File: src/rtl/core_scheduler_if.sv
// Scheduler <-> dispatcher/datapath bundle: task start/done, fetch
// handshake, decoded-instruction flags, LSU busy and perf counters.
interface core_scheduler_if #(
    parameter int PC_BITS = 8,
    parameter int LANES   = 4
);
    logic               start;
    logic               done;
    logic               fetch_req;
    logic               fetch_valid;
    logic               decoded_mem_access;
    logic               decoded_ret;
    logic               decoded_branch;
    logic [PC_BITS-1:0] branch_target;
    logic [LANES-1:0]   lsu_busy;
    logic [2:0]         core_state;
    logic [PC_BITS-1:0] current_pc;
    logic [15:0]        instr_retired;
    logic [15:0]        stall_cycles;

    modport master (
        input  start,
        input  fetch_valid,
        input  decoded_mem_access,
        input  decoded_ret,
        input  decoded_branch,
        input  branch_target,
        input  lsu_busy,
        output done,
        output fetch_req,
        output core_state,
        output current_pc,
        output instr_retired,
        output stall_cycles
    );

    modport slave (
        output start,
        output fetch_valid,
        output decoded_mem_access,
        output decoded_ret,
        output decoded_branch,
        output branch_target,
        output lsu_busy,
        input  done,
        input  fetch_req,
        input  core_state,
        input  current_pc,
        input  instr_retired,
        input  stall_cycles
    );
endinterface

File: src/rtl/core_scheduler.sv
// Per-core instruction sequencer: FETCH..UPDATE stepping, PC, stalls.
// Define SCHED_PERF_CNT_EN to build the retired/stall perf counters.
module core_scheduler #(
    parameter int                 PC_BITS  = 8,
    parameter int                 LANES    = 4,
    parameter logic [PC_BITS-1:0] START_PC = '0
) (
    input logic              clk,
    input logic              reset,
    core_scheduler_if.master bus
);

    typedef enum logic [2:0] {
        IDLE    = 3'b000,
        FETCH   = 3'b001,
        DECODE  = 3'b010,
        REQUEST = 3'b011,
        WAIT    = 3'b100,
        EXECUTE = 3'b101,
        UPDATE  = 3'b110,
        DONE    = 3'b111
    } state_t;

    state_t             state_q, state_d;
    logic [PC_BITS-1:0] pc_q, pc_d;
    logic               done_q, done_d;
    logic               wait_q, wait_d;
    logic [LANES-1:0]   busy;

    assign busy = bus.lsu_busy;

    always_ff @(posedge clk) begin
        if (reset) begin
            state_q <= IDLE;
            pc_q    <= START_PC;
            done_q  <= 1'b0;
            wait_q  <= 1'b0;
        end else begin
            state_q <= state_d;
            pc_q    <= pc_d;
            done_q  <= done_d;
            wait_q  <= wait_d;
        end
    end

    // wait_q marks WAIT cycles after the LSU issue cycle
    always_comb begin
        state_d = state_q;
        pc_d    = pc_q;
        done_d  = done_q;
        wait_d  = 1'b0;
        unique case (state_q)
            IDLE: begin
                if (bus.start) begin
                    state_d = FETCH;
                    pc_d    = START_PC;
                end
            end
            FETCH: begin
                if (bus.fetch_valid) state_d = DECODE;
            end
            DECODE:  state_d = REQUEST;
            REQUEST: state_d = WAIT;
            WAIT: begin
                if (!bus.decoded_mem_access ||
                    (wait_q && busy == '0)) begin
                    state_d = EXECUTE;
                end else begin
                    wait_d = 1'b1;
                end
            end
            EXECUTE: state_d = UPDATE;
            UPDATE: begin
                if (bus.decoded_ret) begin
                    state_d = DONE;
                    done_d  = 1'b1;
                end else if (bus.decoded_branch) begin
                    state_d = FETCH;
                    pc_d    = bus.branch_target;
                end else begin
                    state_d = FETCH;
                    pc_d    = pc_q + PC_BITS'(1);
                end
            end
            DONE: begin
                if (bus.start) begin
                    state_d = FETCH;
                    pc_d    = START_PC;
                    done_d  = 1'b0;
                end
            end
        endcase
    end

    assign bus.core_state = state_q;
    assign bus.fetch_req  = (state_q == FETCH);
    assign bus.current_pc = pc_q;
    assign bus.done       = done_q;

`ifdef SCHED_PERF_CNT_EN
    logic [15:0] retired_q, stall_q;
    logic        accept, stall_tick;

    assign accept = bus.start &&
                    (state_q == IDLE || state_q == DONE);
    assign stall_tick = (state_q == FETCH && !bus.fetch_valid) ||
                        (state_q == WAIT && wait_q);

    always_ff @(posedge clk) begin
        if (reset || accept) begin
            retired_q <= '0;
            stall_q   <= '0;
        end else begin
            if (state_q == UPDATE && retired_q != 16'hFFFF)
                retired_q <= retired_q + 16'd1;
            if (stall_tick && stall_q != 16'hFFFF)
                stall_q <= stall_q + 16'd1;
        end
    end

    assign bus.instr_retired = retired_q;
    assign bus.stall_cycles  = stall_q;
`else
    assign bus.instr_retired = 16'h0000;
    assign bus.stall_cycles  = 16'h0000;
`endif

endmodule

File: src/flat_wrapper.sv
// flat-port wrapper written by rule: the top's interface ports become plain ports
module core_scheduler_flat 
#(
    parameter int                 PC_BITS  = 8,
    parameter int                 LANES    = 4,
    parameter logic [PC_BITS-1:0] START_PC = '0
)
  (clk, reset, bus_start, bus_fetch_valid, bus_decoded_mem_access, bus_decoded_ret, bus_decoded_branch, bus_branch_target, bus_lsu_busy, bus_done, bus_fetch_req, bus_core_state, bus_current_pc, bus_instr_retired, bus_stall_cycles);
  core_scheduler_if #(.PC_BITS(PC_BITS), .LANES(LANES)) bus_i ();
  input logic clk;
  input logic reset;
  input wire logic [$bits(bus_i.start)-1:0] bus_start;
  input wire logic [$bits(bus_i.fetch_valid)-1:0] bus_fetch_valid;
  input wire logic [$bits(bus_i.decoded_mem_access)-1:0] bus_decoded_mem_access;
  input wire logic [$bits(bus_i.decoded_ret)-1:0] bus_decoded_ret;
  input wire logic [$bits(bus_i.decoded_branch)-1:0] bus_decoded_branch;
  input wire logic [$bits(bus_i.branch_target)-1:0] bus_branch_target;
  input wire logic [$bits(bus_i.lsu_busy)-1:0] bus_lsu_busy;
  output wire logic [$bits(bus_i.done)-1:0] bus_done;
  output wire logic [$bits(bus_i.fetch_req)-1:0] bus_fetch_req;
  output wire logic [$bits(bus_i.core_state)-1:0] bus_core_state;
  output wire logic [$bits(bus_i.current_pc)-1:0] bus_current_pc;
  output wire logic [$bits(bus_i.instr_retired)-1:0] bus_instr_retired;
  output wire logic [$bits(bus_i.stall_cycles)-1:0] bus_stall_cycles;
  assign bus_i.start = bus_start;
  assign bus_i.fetch_valid = bus_fetch_valid;
  assign bus_i.decoded_mem_access = bus_decoded_mem_access;
  assign bus_i.decoded_ret = bus_decoded_ret;
  assign bus_i.decoded_branch = bus_decoded_branch;
  assign bus_i.branch_target = bus_branch_target;
  assign bus_i.lsu_busy = bus_lsu_busy;
  assign bus_done = bus_i.done;
  assign bus_fetch_req = bus_i.fetch_req;
  assign bus_core_state = bus_i.core_state;
  assign bus_current_pc = bus_i.current_pc;
  assign bus_instr_retired = bus_i.instr_retired;
  assign bus_stall_cycles = bus_i.stall_cycles;
  core_scheduler #(.PC_BITS(PC_BITS), .LANES(LANES), .START_PC(START_PC)) u_core (.clk(clk), .reset(reset), .bus(bus_i));
endmodule
File: config.mk
export PLATFORM = ihp-sg13g2
export DESIGN_NAME = core_scheduler_flat
export DESIGN_NICKNAME = d
export VERILOG_FILES = /design/src/rtl/core_scheduler_if.sv /design/src/rtl/core_scheduler.sv /design/src/flat_wrapper.sv
export SDC_FILE = /design/constraint.sdc
export NUM_CORES = 1
export LEC_CHECK = 0
export BUFFER_PORTS_ARGS = -buffer_cell sg13g2_buf_2
export CORE_MARGIN = 25
export CORE_UTILIZATION = 42
export DETAILED_ROUTE_END_ITERATION = 8
export GPL_TIMING_DRIVEN = 0
export PLACE_DENSITY_LB_ADDON = 0.05
export SLEW_MARGIN = 20
export SYNTH_ARGS = -nofsm -noshare
export SYNTH_HDL_FRONTEND = slang
export SYNTH_SLANG_ARGS = --single-unit
File: constraint.sdc
create_clock -name clk -period 0.85 [get_ports clk]
set_input_delay 0.17 -clock clk [delete_from_list [all_inputs] [get_ports clk]]
set_output_delay 0.17 -clock clk [all_outputs]
set_load 0.02 [all_outputs]
==> metrics.cfg, run 1 <==
[min_path]
hp-class=in -> reg

[run_status]
status=complete, but fails checks
violations=setup timing

[clocking]
cts_made_buffers=3
htree_levels=1
cts_tree=done
cts_hold_buf=0
cts_buffer_depth=2
cts.sinks=13
clk_latency_ns=0.18
clk_pin_slew_worst_paths_ns=0.09
root_buffer=buf_2

[final_layout]
antenna_cells=0
stdcell_count=259
nets=279
fin_area_mm2=0.00293
drive_gt1_frac=0.259
synthToLayoutAreaGrowth_pct=55.7
fin_util=0.688
fillers=220

[power]
p_int_w=0.00109
clockPowerShare=0.150
p_switching_w=0.000356
sw_frac_of_total=0.247
leakage_nw=101
power_frac_comb=0.265
irDropWorstVdd_uv=8770
seq_power_share=0.585
power.density_mw_per_mm2=493

[routing]
metal2Wirelength_mm=2.80
ant_nets=0
dr.pass1.iters=4
wl_mm=5.46
wl_per_cell_um=21.1
wl_metal4_um=119
drt_iter0_markers=107
route.metal3.wl_mm=2.54
dr.max_layer_used=Metal4
post_drt_via_cell_ratio=4.62
drc=0
num_vias=1197

[timing]
layout_setup_ws_ns=-0.175
worstMarginPinSlew_ns=0.191
fmax_ghz=0.975
rsz0062_at_grt=true
period_needed_ns=1.03
max_slew_margin=0.924
skew_ns=0.00396
finalCritPeriodShare=1.21
hold_slack_ns=0.146
drv_fanout=0
drv_slew=0
hold_viol=0
setup-violations-final=10

[die]
core_mm2=0.00426
well_tap_count=0
die-area_mm2=0.0137
die_x_um=117
ioPinCount=64
fp.dieH_um=117
start_util=0.442
rows=17

[synthesis]
yosysTopAreaCell=dfrbpq_1
ys_warn_count=1
synth_seq_cells=13
synth_area_leaders=dfrbpq_1 (34%), buf_1 (13%), o21ai_1 (8.7%), nand2_1 (5.4%), a21oi_1 (3.9%)
synth_seq_area_share=0.339
netlist_area_mm2=0.00188
yosysTopAreaCellShare=0.339
synth_cell_type_count=29
syn_avg_cell_area_um2=12.5
netlist_instances=150

[placed_design]
gp_congestion=0.575
dp_hpwl_mm=4.30
place_inst=230
place_ws_ns=-0.385
portBuffers=31
placed_cell_area_mm2=0.00253

[setup_path]
cpMostUsedCell=buf_8
crit_path_max_fanout=7
cp_slowest_cell=dfrbpq_2
critPathLaunchType=flip-flop
cpPeakStageDelay_ns=0.22
cp_data_required_time_ns=0.89
worst_setup_path_end_kind=flip-flop
crit_chain=buf_8 -> nand2b_1 -> nand4_1 -> buf_4 -> buf_8 -> a21o_1 -> a221oi_1
cp_data_arrival_time_ns=1.07
critPathKind=reg -> reg

[run]
maxCapViolCount=0

[global_route]
grt_antenna_before_repair=0
grtUsageTotal=0.0532
grt_max_degree=9
grt_pass1_wl_mm=8.12
grt_pass1_vias=1177
grt_overflow_total=0

==> cells by family after synthesis <==
kind of cell           after synthesis  share of synthesized area
AOI/OAI and AO/OA                   34                      0.176
buffers and inverters               47                      0.205
DFF                                 13                      0.339
muxes                                1                    0.00965
other                                2                    0.00772
and+or+nand+nor                     53                      0.264
==> flip-flops by register name, indices dropped and copies added, names as in the netlist <==
| name | count |
|---|---|
| u_core.bus.current_pc | 8 |
| u_core.bus.done | 1 |
| u_core.bus.core_state | 3 |
| u_core.wait_q | 1 |
==> power groups by stage <==
| stage | clock network, W | logic, W | registers (W) |
|---|---|---|---|
| floorplan | 0 | 0.000190 | 0.000872 |
| global placement | 0 | 0.000263 | 0.000865 |
| detailed placement | 0 | 0.000276 | 0.000866 |
| CTS | 0.000219 | 0.000338 | 0.000844 |
| finish | 0.000217 | 0.000382 | 0.000845 |
| global route | 0.000244 | 0.000417 | 0.000842 |
==> critical path, delay by kind of cell (launching register included) <==
kind	cells	cell delay, ns
compound gates	2	0.24
buf+inv	3	0.25
flops	1	0.22
simple gates	2	0.18
==> layout make-up <==
type                            count  area [um^2]  area share
Sequential cell                    13          646       0.221
Clock buffer                        3         27.2     0.00930
Timing Repair Buffer               64          686       0.234
Buffer                             37          296       0.101
Tie cell                           45          327       0.112
Multi-Input combinational cell     88          876       0.299
Clock inverter                      1         5.44     0.00186
Inverter                            8         63.5      0.0217
==> cells in the final DEF (no fill, tap or decap), drive strengths merged <==
cell type  count
o21ai         18
nand2b         6
nand3          5
mux2           1
tielo         32
a21o           2
or2            2
nand4          4
nand2         14
tiehi         13
buf          104
and3           2
a221oi         1
a21oi          8
and2           5
nor2           3
nand3b         1
dfrbpq        13
nor3           5
nor4           4
a22oi          5
or3            2
inv            9
==> per-stage QoR <==
step	TNS, ns	total power, W
2_1_floorplan	-0.328	0.00106
3_3_place_gp	-0.969	0.00113
3_5_place_dp	-2.61	0.00114
4_1_cts	-1.41	0.00140
5_1_grt	-2.11	0.00150
6_report	-1.40	0.00144
==> cells in the mapped netlist (all sizes together) <==
cell type / count
nor3: 5
inv: 8
a22oi: 5
dfrbpq: 13
a21oi: 8
a221oi: 1
nand4: 4
nand2b: 6
or2: 2
nor2: 3
a21o: 2
tielo: 1
nand2: 14
o21ai: 18
and2: 5
and3: 2
or3: 2
nand3: 5
nand3b: 1
buf: 39
tiehi: 1
nor4: 4
mux2: 1
==> worst paths after layout <==
kind                                    startpoint                                     to  slack [ns]  cells past startpoint
min                         bus_decoded_mem_access               u_core.wait_q$_SDFF_PP0_        0.15                      3
max reg2reg  u_core.bus.core_state[0]$_SDFFE_PP0P_  u_core.bus.current_pc[1]$_SDFFE_PP0P_       -0.18                      7
max          u_core.bus.core_state[0]$_SDFFE_PP0P_  u_core.bus.current_pc[1]$_SDFFE_PP0P_       -0.18                      7
min reg2reg           u_core.bus.done$_SDFFE_PP0P_           u_core.bus.done$_SDFFE_PP0P_        0.33                      2
==> routing by layer <==
metal | global-route usage | vias to the layer above
Metal5 | 0 | -
Metal4 | 0 | 0
Metal3 | 0.0868 | 28
Metal2 | 0.131 | 503
Metal1 | - | 666
==> repair_timing <==
| action | in CTS | in global routing |
|---|---|---|
| setup buffers | 20 | 10 |
| endpoints found under the setup margin | 12 | 11 |
| endpoints found under the hold margin | 0 | 0 |
| pin swaps | 11 | 13 |
| gates resized for setup | 24 | 13 |
Note: power is estimated with default switching activity, not from simulation.
==> inputs of run 2 (changes only) <==
MAX_ROUTING_LAYER = Metal4   (was default)
==> run 2 against run 1 <==
Against the previous run: highest routed layer unchanged; clock skew is 0.00063 ns lower; power decreased by 0.19%; clock power up 2%; cell count decreased by 0.77%; largest power group unchanged; setup slack got worse by 0.0097 ns; critical path depth shrank 2; core utilization decreased by 0.64 points; first-iteration DRC count rose by 0.93%; flip-flop and latch count is the same; worst hold slack worse by 0.0033 ns; sequential power about the same; register-to-register slack about the same; the run still ends with setup timing unresolved.
==> metrics.cfg, run 2 (synthesis gave the netlist of run 1 again) <==
[global_route]
grt_antenna_before_repair=0
grt_pass1_vias=1188
grtUsageTotal=0.0740
use_metal2=0.132
busiest_layer=Metal2
grt_pass1_wl_mm=8.15
gr-usage-metal3=0.0860
grt_max_degree=9
grt_overflow_total=0
metal4_usage=0

[run_status]
status=complete, but fails checks
violations=setup timing

[clocking]
cts_hold_buf=0
cts_buffer_depth=2
cts_tree=done
cts_made_buffers=3
clk_pin_slew_worst_paths_ns=0.09
root_buffer=buf_2
cts.sinks=13
clk_latency_ns=0.18
htree_levels=1

[power]
irDropWorstVdd_uv=9180
p_switching_w=0.000357
power_frac_comb=0.261
sw_frac_of_total=0.248
seq_power_share=0.586
p_int_w=0.00108
clockPowerShare=0.153
leakage_nw=101
power.density_mw_per_mm2=497

[routing]
dr.pass1.iters=4
wl_mm=5.46
num_vias=1221
post_drt_via_cell_ratio=4.75
wl_per_cell_um=21.2
drc=0
metal2Wirelength_mm=2.79
route.metal3.wl_mm=2.52
drt_iter0_markers=108
wl_metal4_um=150
ant_nets=0

[placed_design]
place_inst=230
dp_hpwl_mm=4.30
place_ws_ns=-0.385
gp_congestion=0.719
portBuffers=31

[die]
core_mm2=0.00426
die_x_um=117
ioPinCount=64
well_tap_count=0
rows=17
fp.dieH_um=117
die-area_mm2=0.0137
start_util=0.442

[final_layout]
stdcell_count=257
synthToLayoutAreaGrowth_pct=54.2
final_cell_mix=buf_1 (53), buf_2 (38), tielo (32)
final_common_cell=buf_1
nets=277
antenna_cells=0
drive_gt1_frac=0.249
fillers=227
largest_reg_flops=8

[timing]
skew_ns=0.00333
finalCritPeriodShare=1.22
setup-violations-final=10
drv_slew=0
layout_setup_ws_ns=-0.185
hold_slack_ns=0.143
worstMarginPinSlew_ns=0.192
hold_viol=0
fmax_ghz=0.966
rsz0062_at_grt=true
max_slew_margin=0.923
drv_fanout=0
period_needed_ns=1.03

[setup_path]
r2r_end=u_core.bus.current_pc[1]$_SDFFE_PP0P_
rr_worst_depth=7
worstReg2RegStart=u_core.bus.core_state[0]$_SDFFE_PP0P_
critPathKind=reg -> out
reg2reg_setup_slack_ns=-0.17
cp_data_required_time_ns=0.68
worst_setup_path_end_kind=output pin
cp_data_arrival_time_ns=0.86
critPathLaunchType=flip-flop
crit_path_max_fanout=7

[min_path]
hold_start=bus_decoded_mem_access
hold_end=u_core.wait_q$_SDFF_PP0_
hp-class=in -> reg
whs_path_depth=3

[run]
maxCapViolCount=0

-- run 2: cell types whose count changed in the layout (fill, tap and decap cells not counted) --
cell and change:
buf_1 -1, buf_2 -1, a21oi_2 -2, a21oi_1 +2
-- run 2: worst max path at each step --
stage	end	slack [ns]	from
CTS	u_core.bus.current_pc[1]$_SDFFE_PP0P_	-0.19	u_core.bus.core_state[0]$_SDFFE_PP0P_
global route	bus_fetch_req	-0.25	u_core.bus.core_state[0]$_SDFFE_PP0P_
floorplan	u_core.bus.current_pc[7]$_SDFFE_PP0P_	-0.07	u_core.bus.core_state[0]$_SDFFE_PP0P_
detailed placement	u_core.bus.current_pc[1]$_SDFFE_PP0P_	-0.38	u_core.bus.core_state[0]$_SDFFE_PP0P_
global placement	u_core.bus.current_pc[7]$_SDFFE_PP0P_	-0.16	u_core.bus.core_state[0]$_SDFFE_PP0P_
finish	bus_fetch_req	-0.18	u_core.bus.core_state[0]$_SDFFE_PP0P_
-- run 2: routing by layer --
layer	vias to the layer above	part of all wire
Metal4	0	0.027
Metal1	662	-
Metal3	42	0.46
Metal2	517	0.51
Metal5	-	0
-- run 2: cell type report --
type	count	area [um^2]	share of cell area
inverters	8	63.5	0.0219
plain buffers	37	296	0.102
flip-flops and latches	13	646	0.223
repair buffers	62	670	0.231
tie cells	45	327	0.113
clock buffers	3	27.2	0.00939
multi-input cells	88	865	0.298
clock inverters	1	5.44	0.00188
-- run 2: repair_timing --
| action | CTS | global route |
|---|---|---|
| setup buffers | 20 | 7 |
| gates resized for setup | 24 | 10 |
| pin swaps | 11 | 11 |
| endpoints found under the hold margin | 0 | 0 |
| setup endpoints to repair | 12 | 11 |
-- run 2: worst max-delay path, cell delays in order (launching register included) --
cell	delay (ns)
dfrbpq_2	0.22
buf_8	0.08
buf_1	0.09
nand2b_1	0.09
nor2_1	0.08
buf_2	0.12
-- run 2: power groups by stage --
stage	clock [W]	combinational (W)	sequential, W
floorplan	0	0.000190	0.000872
global placement	0	0.000263	0.000865
detailed placement	0	0.000276	0.000866
CTS	0.000219	0.000338	0.000844
global route	0.000244	0.000412	0.000842
finish	0.000221	0.000376	0.000844
-- run 2: stage by stage --
step | instance area [um^2] | total power [W] | setup TNS [ns] | utilization
3_5_place_dp | 2530 | 0.00114 | -2.61 | 0.594
3_3_place_gp | 2480 | 0.00113 | -0.969 | 0.584
6_report | 2900 | 0.00144 | -1.49 | 0.681
2_1_floorplan | 2200 | 0.00106 | -0.328 | -
5_1_grt | 2900 | 0.00150 | -2.20 | 0.681
4_1_cts | 2840 | 0.00140 | -1.41 | 0.668
